File: src/rtl/flash_pkg.sv
// Shared constants and types for the flash line-fill arbiter and its round-robin helper.
package flash_pkg;

  localparam logic [23:0] FLASH_BASE      = 24'h050000;
  localparam logic [19:0] CPU_ADDR_MAX    = 20'hAFFFF;
  localparam logic [7:0]  SPI_READ_OPCODE = 8'h03;

  typedef enum logic [2:0] {IDLE, CHECK, ISSUE, WAIT, RESP} fill_state_t;
  typedef enum logic {REQ_IC, REQ_DC} req_id_t;

  // True when the last byte of the line lies beyond the legal CPU window.
  function automatic logic line_out_of_range(input logic [19:0] base,
                                             input logic [20:0] line_bytes,
                                             input logic [19:0] addr_max);
    logic [20:0] last_byte;
    last_byte = {1'b0, base} + line_bytes - 21'd1;
    return last_byte > {1'b0, addr_max};
  endfunction

endpackage

File: src/rtl/rr_arbiter2.sv
// Two-requester round-robin arbiter; remembers the last grant and alternates on contention.
module rr_arbiter2
  import flash_pkg::*;
(
  input  logic    clk,
  input  logic    rst_n,
  input  logic    req_ic,
  input  logic    req_dc,
  input  logic    update,
  input  req_id_t update_id,
  output req_id_t grant_id,
  output logic    grant_any
);

  req_id_t last_q;
  req_id_t last_d;

  always_comb begin
    last_d = last_q;
    if (update) last_d = update_id;
  end

  // Reset to "dcache granted last" so the icache wins the first tie.
  always_ff @(posedge clk) begin
    if (!rst_n) last_q <= REQ_DC;
    else        last_q <= last_d;
  end

  always_comb begin
    grant_any = req_ic | req_dc;
    grant_id  = REQ_IC;
    if (req_ic && req_dc) grant_id = (last_q == REQ_IC) ? REQ_DC : REQ_IC;
    else if (req_dc)      grant_id = REQ_DC;
  end

endmodule

File: src/rtl/flash_fill_arbiter.sv
// Shares one SPI read engine between icache and dcache line fills; translates CPU to flash addresses.
// Handshake: *_req is a level held until the one-cycle *_ack; every other output is a one-cycle pulse.
module flash_fill_arbiter #(
  parameter int unsigned LINE_WORDS   = 4,
  parameter logic [23:0] FLASH_BASE   = flash_pkg::FLASH_BASE,
  parameter logic [19:0] CPU_ADDR_MAX = flash_pkg::CPU_ADDR_MAX
) (
  input  logic        CLK,
  input  logic        RST_N,
  input  logic        ic_req,
  input  logic [19:0] ic_addr,
  output logic        ic_ack,
  output logic        ic_valid,
  output logic [31:0] ic_data,
  output logic        ic_last,
  output logic        ic_err,
  input  logic        dc_req,
  input  logic [19:0] dc_addr,
  output logic        dc_ack,
  output logic        dc_valid,
  output logic [31:0] dc_data,
  output logic        dc_last,
  output logic        dc_err,
  output logic        spi_start,
  output logic [23:0] spi_addr,
  input  logic        spi_done,
  input  logic [31:0] spi_data
);
  import flash_pkg::*;

  localparam int unsigned       CNT_W      = (LINE_WORDS > 1) ? $clog2(LINE_WORDS) : 1;
  localparam logic [20:0]       LINE_BYTES = 21'(LINE_WORDS * 4);
  localparam logic [19:0]       LINE_MASK  = ~20'(LINE_WORDS * 4 - 1);
  localparam logic [CNT_W-1:0]  LAST_WORD  = CNT_W'(LINE_WORDS - 1);

  fill_state_t      state_q, state_d;
  req_id_t          win_q, win_d;
  logic [19:0]      base_q, base_d;
  logic [CNT_W-1:0] cnt_q, cnt_d;
  logic             ic_ack_q, ic_ack_d, ic_valid_q, ic_valid_d, ic_last_q, ic_last_d, ic_err_q, ic_err_d;
  logic             dc_ack_q, dc_ack_d, dc_valid_q, dc_valid_d, dc_last_q, dc_last_d, dc_err_q, dc_err_d;
  logic [31:0]      ic_data_q, ic_data_d, dc_data_q, dc_data_d;
  logic             spi_start_q, spi_start_d;
  logic [23:0]      spi_addr_q, spi_addr_d;

  req_id_t          grant_id;
  logic             grant_any;
  logic [19:0]      cand_base;
  logic             cand_oob;
  logic [CNT_W-1:0] cnt_nxt;

  rr_arbiter2 u_rr (
    .clk       (CLK),
    .rst_n     (RST_N),
    .req_ic    (ic_req),
    .req_dc    (dc_req),
    .update    (state_q == CHECK),
    .update_id (win_q),
    .grant_id  (grant_id),
    .grant_any (grant_any)
  );

  // Flash address of word cnt within the line; 20-bit sum, top nibble forced to zero.
  function automatic logic [23:0] fill_addr(input logic [19:0] base, input logic [CNT_W-1:0] cnt);
    logic [19:0] off;
    off = 20'(cnt) << 2;
    return {4'h0, base + off + FLASH_BASE[19:0]};
  endfunction

  assign cand_base = ((grant_id == REQ_IC) ? ic_addr : dc_addr) & LINE_MASK;
  assign cand_oob  = line_out_of_range(cand_base, LINE_BYTES, CPU_ADDR_MAX);
  assign cnt_nxt   = CNT_W'(cnt_q + 1'b1);

  // Outputs are registered on the transition into the state they belong to.
  always_comb begin
    state_d     = state_q;
    win_d       = win_q;
    base_d      = base_q;
    cnt_d       = cnt_q;
    ic_ack_d    = 1'b0;
    ic_valid_d  = 1'b0;
    ic_last_d   = 1'b0;
    ic_err_d    = 1'b0;
    dc_ack_d    = 1'b0;
    dc_valid_d  = 1'b0;
    dc_last_d   = 1'b0;
    dc_err_d    = 1'b0;
    ic_data_d   = ic_data_q;
    dc_data_d   = dc_data_q;
    spi_start_d = 1'b0;
    spi_addr_d  = spi_addr_q;
    case (state_q)
      IDLE: begin
        if (grant_any) begin
          win_d    = grant_id;
          base_d   = cand_base;
          state_d  = CHECK;
          ic_ack_d = (grant_id == REQ_IC);
          dc_ack_d = (grant_id == REQ_DC);
          ic_err_d = (grant_id == REQ_IC) && cand_oob;
          dc_err_d = (grant_id == REQ_DC) && cand_oob;
        end
      end
      CHECK: begin
        if (line_out_of_range(base_q, LINE_BYTES, CPU_ADDR_MAX)) begin
          state_d = IDLE;
        end else begin
          state_d     = ISSUE;
          spi_start_d = 1'b1;
          spi_addr_d  = fill_addr(base_q, '0);
        end
      end
      ISSUE: state_d = WAIT;
      WAIT: begin
        if (spi_done) begin
          state_d = RESP;
          if (win_q == REQ_IC) begin
            ic_data_d  = spi_data;
            ic_valid_d = 1'b1;
            ic_last_d  = (cnt_q == LAST_WORD);
          end else begin
            dc_data_d  = spi_data;
            dc_valid_d = 1'b1;
            dc_last_d  = (cnt_q == LAST_WORD);
          end
        end
      end
      RESP: begin
        if (cnt_q == LAST_WORD) begin
          cnt_d   = '0;
          state_d = IDLE;
        end else begin
          cnt_d       = cnt_nxt;
          state_d     = ISSUE;
          spi_start_d = 1'b1;
          spi_addr_d  = fill_addr(base_q, cnt_nxt);
        end
      end
      default: state_d = IDLE;
    endcase
  end

  always_ff @(posedge CLK) begin
    if (!RST_N) begin
      state_q     <= IDLE;
      win_q       <= REQ_IC;
      base_q      <= '0;
      cnt_q       <= '0;
      ic_ack_q    <= 1'b0;
      ic_valid_q  <= 1'b0;
      ic_last_q   <= 1'b0;
      ic_err_q    <= 1'b0;
      dc_ack_q    <= 1'b0;
      dc_valid_q  <= 1'b0;
      dc_last_q   <= 1'b0;
      dc_err_q    <= 1'b0;
      ic_data_q   <= '0;
      dc_data_q   <= '0;
      spi_start_q <= 1'b0;
      spi_addr_q  <= '0;
    end else begin
      state_q     <= state_d;
      win_q       <= win_d;
      base_q      <= base_d;
      cnt_q       <= cnt_d;
      ic_ack_q    <= ic_ack_d;
      ic_valid_q  <= ic_valid_d;
      ic_last_q   <= ic_last_d;
      ic_err_q    <= ic_err_d;
      dc_ack_q    <= dc_ack_d;
      dc_valid_q  <= dc_valid_d;
      dc_last_q   <= dc_last_d;
      dc_err_q    <= dc_err_d;
      ic_data_q   <= ic_data_d;
      dc_data_q   <= dc_data_d;
      spi_start_q <= spi_start_d;
      spi_addr_q  <= spi_addr_d;
    end
  end

  assign ic_ack    = ic_ack_q;
  assign ic_valid  = ic_valid_q;
  assign ic_data   = ic_data_q;
  assign ic_last   = ic_last_q;
  assign ic_err    = ic_err_q;
  assign dc_ack    = dc_ack_q;
  assign dc_valid  = dc_valid_q;
  assign dc_data   = dc_data_q;
  assign dc_last   = dc_last_q;
  assign dc_err    = dc_err_q;
  assign spi_start = spi_start_q;
  assign spi_addr  = spi_addr_q;

endmodule

File: config.mk
export PLATFORM = ihp-sg13g2
export DESIGN_NAME = flash_fill_arbiter
export DESIGN_NICKNAME = d
export VERILOG_FILES = /design/src/rtl/flash_pkg.sv /design/src/rtl/rr_arbiter2.sv /design/src/rtl/flash_fill_arbiter.sv
export SDC_FILE = /design/constraint.sdc
export NUM_CORES = 1
export LEC_CHECK = 0
export BUFFER_PORTS_ARGS = -buffer_cell sg13g2_buf_2
export CORE_ASPECT_RATIO = 0.9
export CORE_MARGIN = 25
export CORE_UTILIZATION = 50
export CTS_CLUSTER_DIAMETER = 200
export DETAILED_ROUTE_END_ITERATION = 16
export GPL_ROUTABILITY_DRIVEN = 1
export PLACE_DENSITY = 0.8
export SYNTH_ARGS = -nofsm -noshare
export SYNTH_HDL_FRONTEND = slang
export SYNTH_SLANG_ARGS = --single-unit
File: constraint.sdc
create_clock -name CLK -period 1.2 [get_ports CLK]
set_input_delay 0.24 -clock CLK [delete_from_list [all_inputs] [get_ports CLK]]
set_output_delay 0.24 -clock CLK [all_outputs]
set_load 0.005 [all_outputs]
* Yosys cells after proc, flatten, opt, wreduce, memory -nomap -nowiden
Index checks and enable logic that the tools add are counted.
** Cells by class
- Add/subtract/negate cells :: 8
- Bitwise gates (word level) :: 6
- Muxes and demuxes :: 18
- Reduce and logical (&&, ||, !) cells :: 14
- Equal/unequal tests :: 9
- Magnitude comparators :: 2
** Operators by type and width (number)
- two-way mux 24 bit :: 2
- one-hot mux 24 bit (2 select lines) :: 1
- adder 20 x 5 -> 21 bit, second input constant :: 2
- > comparator 21 x 20 -> 1 bit, second input constant :: 2
- subtractor 21 x 1 -> 21 bit, second input constant :: 2
- adder 20 x 19 -> 20 bit, second input constant :: 2
- adder 20 x 4 -> 20 bit :: 1
- two-way mux 20 bit :: 1
- one-hot mux 3 bit (5 select lines) :: 1
- AND reduction 3 bit :: 5
- != test 2 bit, second input constant :: 4
- two-way mux 1 bit :: 7
- equality test 3 x 2 -> 1 bit, second input constant :: 2
- two-way mux 2 bit :: 3
- two-way mux 3 bit :: 2
- NOT 1 bit :: 5
- AND reduction 2 bit :: 2
- AND reduction 4 bit :: 1
- OR reduction 4 bit :: 1
- equality test 3 x 1 -> 1 bit, second input constant :: 1
- equality test 3 bit, second input constant :: 1
- logical AND 1 bit :: 3
- zero test 3 bit :: 1
- adder 2 x 1 -> 2 bit, second input constant :: 1
- other kinds (4) :: 4
** Word-level totals
- Output and inout bits :: 97
- Flip-flop bits (word level) :: 120

* Depth between registers and ports, before layout
- Depth after elaboration :: 7
- Mapped depth :: 8
- Gate-level depth less buffers :: 5

* Modules after synthesis
From an unflattened synthesis, not the netlist that was laid out.
** Unflattened totals
- Cell total of the unflattened synthesis :: 515
- Area, all modules :: 9736.1 µm²
** Modules (own cells, without submodules)
- flash_fill_arbiter :: area each 9630.8 µm², cells each 507, instances 1
- rr_arbiter2 :: area each 105.2 µm², cells each 8, instances 1

* Worst setup path before layout
Ideal clock, no wire load.
- Path kind :: in2reg
- Start point :: input port spi_done
- End point :: register ic_data_q[10] (netlist: ic_data[10])
- Setup slack :: 0.177 ns
- Required time :: 1.083 ns
- Cell stages on the path :: 7
- Data arrival time :: 0.906 ns
- Buffers on the path :: 2
- Setup time :: 0.117 ns
- Cells stage by stage :: nand2_2 -> nor3_2 -> nor2b_2 -> buf_8 -> buf_16 -> mux2_1 -> and2_1
** Between the ends
- Longest elaborated chain between the ends :: 1
** RTL lines
- start, declared :: line flash_fill_arbiter.sv:26 : input logic spi_done,
- AND reduction 3 bit (no line)
- end signal, assigned :: line flash_fill_arbiter.sv:174 : ic_data_q <= ic_data_d;
- end, declared :: line flash_fill_arbiter.sv:42 : logic [31:0] ic_data_q, ic_data_d, dc_data_q, dc_data_d;
No other way between the ends.
A chain may end at the register's enable or synchronous reset.

* Worst setup path after layout
- Start point :: register state_q[1]
- End point :: register spi_addr_q[14] (netlist: spi_addr[14])
** Between the ends
- Longest elaborated chain between the ends :: 3
** RTL lines
- start, declared :: line flash_fill_arbiter.sv:36 : fill_state_t state_q, state_d;
- start signal, assigned :: line flash_fill_arbiter.sv:162 : state_q <= state_d;
- equality test 3 bit or equality test 3 x 1 -> 1 bit (tied branches) :: line flash_fill_arbiter.sv:92 : case (state_q)
- != test 2 bit (no line) or nonzero test 2 bit (tied branches)
- AND reduction 3 bit (no line)
- end signal, assigned :: line flash_fill_arbiter.sv:177 : spi_addr_q <= spi_addr_d;
- end, declared :: line flash_fill_arbiter.sv:44 : logic [23:0] spi_addr_q, spi_addr_d;
Several ways; a longest one is shown, not always the timed one.

==> impl_metrics.toml <==
[logic_synthesis]
synth.most_common_cell = "dfrbpq_1"
yosysTopAreaCell = "dfrbpq_1"
synth_top_area_share_pct = 57.8
ys.flop_type = "dfrbpq_1"
synth_compound_area_share_pct = 2.93
synthSimpleGateAreaFrac_pct = 14.5
netlist_area_um2 = 9670
ys_warn_count = 1
synth_area_leaders = "dfrbpq_1 (58%), mux2_1 (18%), and2_1 (8.1%), buf_8 (2.4%), o21ai_1 (2.0%)"
synth_xor_area_share_pct = 0.601
synth_cell_types = 33
netlist_instances = 443
synthTopCellsByCount = "dfrbpq_1 (114), mux2_1 (94), and2_1 (86), nand2_1 (25), o21ai_1 (21)"
synth_comb_area_leader = "multiplexers"
ys_seq_area_share_pct = 57.8
syn_area_per_cell_um2 = 21.8
synthMuxAreaShare_pct = 17.6
synth-seq-cells = 114

[routing]
drc = 0
routedWlPerCell_um = 26.3
wl_mm = 21.4
route.metal4.wl_um = 362
metal2_length_mm = 12.1
num_vias = 4037
avgViaCountPerCell = 4.96
metal3_length_mm = 8.95
firstDrtPassIters = 4
drt-initial-drc-count = 117
ant_nets = 0

[floorplanning]
initial_core_util_pct = 51.5
die_h_um = 182
core_um2 = 18800
dieWidth_um = 197
die-area_um2 = 35800
rows = 34
io_pins = 174
n_tap_cell = 0

[critical_path]
path_cells = "nor2_2 > and2_1 > a22oi_1 > buf_4 > buf_1 > buf_1 > nand3_1 > o21ai_1"
required_ns = 1.43
crit_type = "register to register"
cp-end-kind = "register"
r2r_end = "spi_addr[14]"
worstPathArrival_ns = 1.36
cp_slowest_stage_delay_ns = 0.22
cpLargestDelayFamily = "buffers and inverters"
crit_fanout = 8
rr_worst_depth = 8
cpMostUsedCell = "buf_1"
rrSetupSlack_ns = 0.07
crit_buf_inv = 3
critPathLaunchType = "register"
r2r_start = "state_q[1]"
slowest_stage = "dfrbpq_1"

[pwr]
p_leak_nw = 437
ir_worst_vdd_mv = 17.2
p_per_area_nw_per_um2 = 853

[worst_hold_path]
worstHoldStart = "ic_addr[19]"
holdPathEnd = "ic_err"
holdCritPathClass = "primary input to register"
hold_depth = 3

[layout]
area_growth_pct = 41.9
finalNetCount = 879
utilization_pct = 73.2
drive_gt1_share_pct = 30.3
antenna_cells = 0
instances_no_fill = 814

[global_route]
overflow = 0
grt_max_degree = 17
grt_pass1_wl_mm = 32.0
antenna_found_initial = 0
grt_usage_pct = 7.93
grt_pass1_vias = 4387

[clock_tree]
cts_made_buffers = 49
clk_latency_ns = 0.36
root_buffer = "buf_8"
htreeDepth = 5
cts_max_path_buffers = 3
hold_buffers = 0
clk_pin_slew_ns = 0.02
clock_sinks = 114
cts_tree = "built"

[placed_design]
gp_congestion = 0.564
hpwl_mm = 16.3
port_buffers = 159
placed_cells = 738

[job]
maxCapViolations = 0

[sta]
whs_ns = 0.0589
hold_viol = 0
drv_fanout = 1
finalCriticalPeriod_ns = 1.13
maxSlewHeadroom_pct = 91.4
worstMarginPinSlew_ns = 0.215
final-setup-viol-count = 0
slew_viol_final = 0
fin_setup_tns_ns = 0
finalCritPeriodShare_pct = 93.8
fmax_mhz = 889
skew_ns = 0.00787

[outcome]
outcome = "finished, violations left"
violations = "fanout limit"
## flip-flops by register name, summed over array words and instances (netlist names)
name and cells:
dc_data 32, ic_data 32, spi_addr 18, base_q 16, state_q 3, cnt_q 2, dc_ack 1, dc_err 1
dc_last 1, dc_valid 1, ic_ack 1, ic_err 1, ic_last 1, ic_valid 1, spi_start 1, u_rr.last_q 1
win_q 1
## metrics by stage
step                      power, W  cell area [µm²]  worst slack (ns)
after CTS                   0.0117            13600            0.0145
after detailed placement   0.00615            12000           -0.0229
final                       0.0117            13700            0.0750
after global placement     0.00613            12000           0.00685
after floorplan            0.00592            10500             0.177
after global routing        0.0121            13700          -0.00948
## metal layers
metal	track usage, %	vias to the layer above	share of wire (%)
Metal5	0	-	0
Metal1	-	2193	-
Metal4	0.283	0	1.7
Metal3	12.0	46	42
Metal2	20.3	1798	57
## worst min-delay path, stage by stage
cell and delay (ns):
buf_2 0.06, inv_1 0.04, nor4_2 0.04
## cell usage in the layout, fill, tap and decap left out, types with 2 or more instances in the layout
cell | netlist | layout
buf_16 | 3 | 16
nor2b_2 | 2 | 2
nand2b_1 | 3 | 3
nand3_1 | 19 | 19
nor3_1 | 3 | 3
inv_2 | 2 | 2
buf_2 | 2 | 168
mux2_1 | 94 | 94
and3_1 | 2 | 2
and2_1 | 86 | 86
buf_1 | 19 | 44
nor2b_1 | 4 | 4
xnor2_1 | 2 | 2
buf_4 | 3 | 2
a21oi_1 | 9 | 8
tielo | 1 | 6
o21ai_1 | 21 | 21
dfrbpq_2 | 0 | 3
buf_8 | 10 | 46
tiehi | 1 | 114
xor2_1 | 2 | 2
nand2_2 | 2 | 2
dfrbpq_1 | 114 | 111
nor2_1 | 4 | 4
inv_1 | 2 | 16
nand2_1 | 25 | 25
## how the worst max path moves through the flow
stage / startpoint / slack [ns] / depth (start not counted) / endpoint
5_1_grt: state_q[0] / -0.009 / 7 / ic_data[25]
3_5_place_dp: spi_done / -0.02 / 8 / ic_data[5]
2_1_floorplan: spi_done / 0.18 / 7 / ic_data[10]
4_1_cts: base_q[17] / 0.01 / 7 / spi_addr[12]
3_3_place_gp: ic_req / 0.007 / 7 / base_q[15]
6_report: state_q[1] / 0.07 / 8 / spi_addr[14]
## cell type report
cell class / count / area (µm²)
tie: 120 / 871
multi-input combinational: 285 / 3460
clock buffer: 49 / 1500
sequential: 114 / 5590
fill: 785 / 5030
clock inverter: 14 / 76.2
inverter: 5 / 43.5
timing repair buffer: 227 / 2180
## logic make-up after synthesis
family                 after synthesis
multiplexers                        94
AND/OR/NAND/NOR                    156
buffers and inverters               42
flip-flops                         114
XOR/XNOR                             4
AO/OA/AOI/OAI                       31
other                                2
## power breakdown
group	switching (W)	internal, W
clock	0.00158	0.00398
sequential	0.0000595	0.00535
combinational	0.000350	0.000396
total	0.00199	0.00972
## timing repair
| action | CTS | global route |
|---|---|---|
| endpoints found under the hold margin | 0 | 0 |
| gates resized for setup | 0 | 7 |
| setup buffers | 0 | 13 |
| setup endpoints to repair | 0 | 58 |
Note: power is estimated with default switching activity, not from simulation.
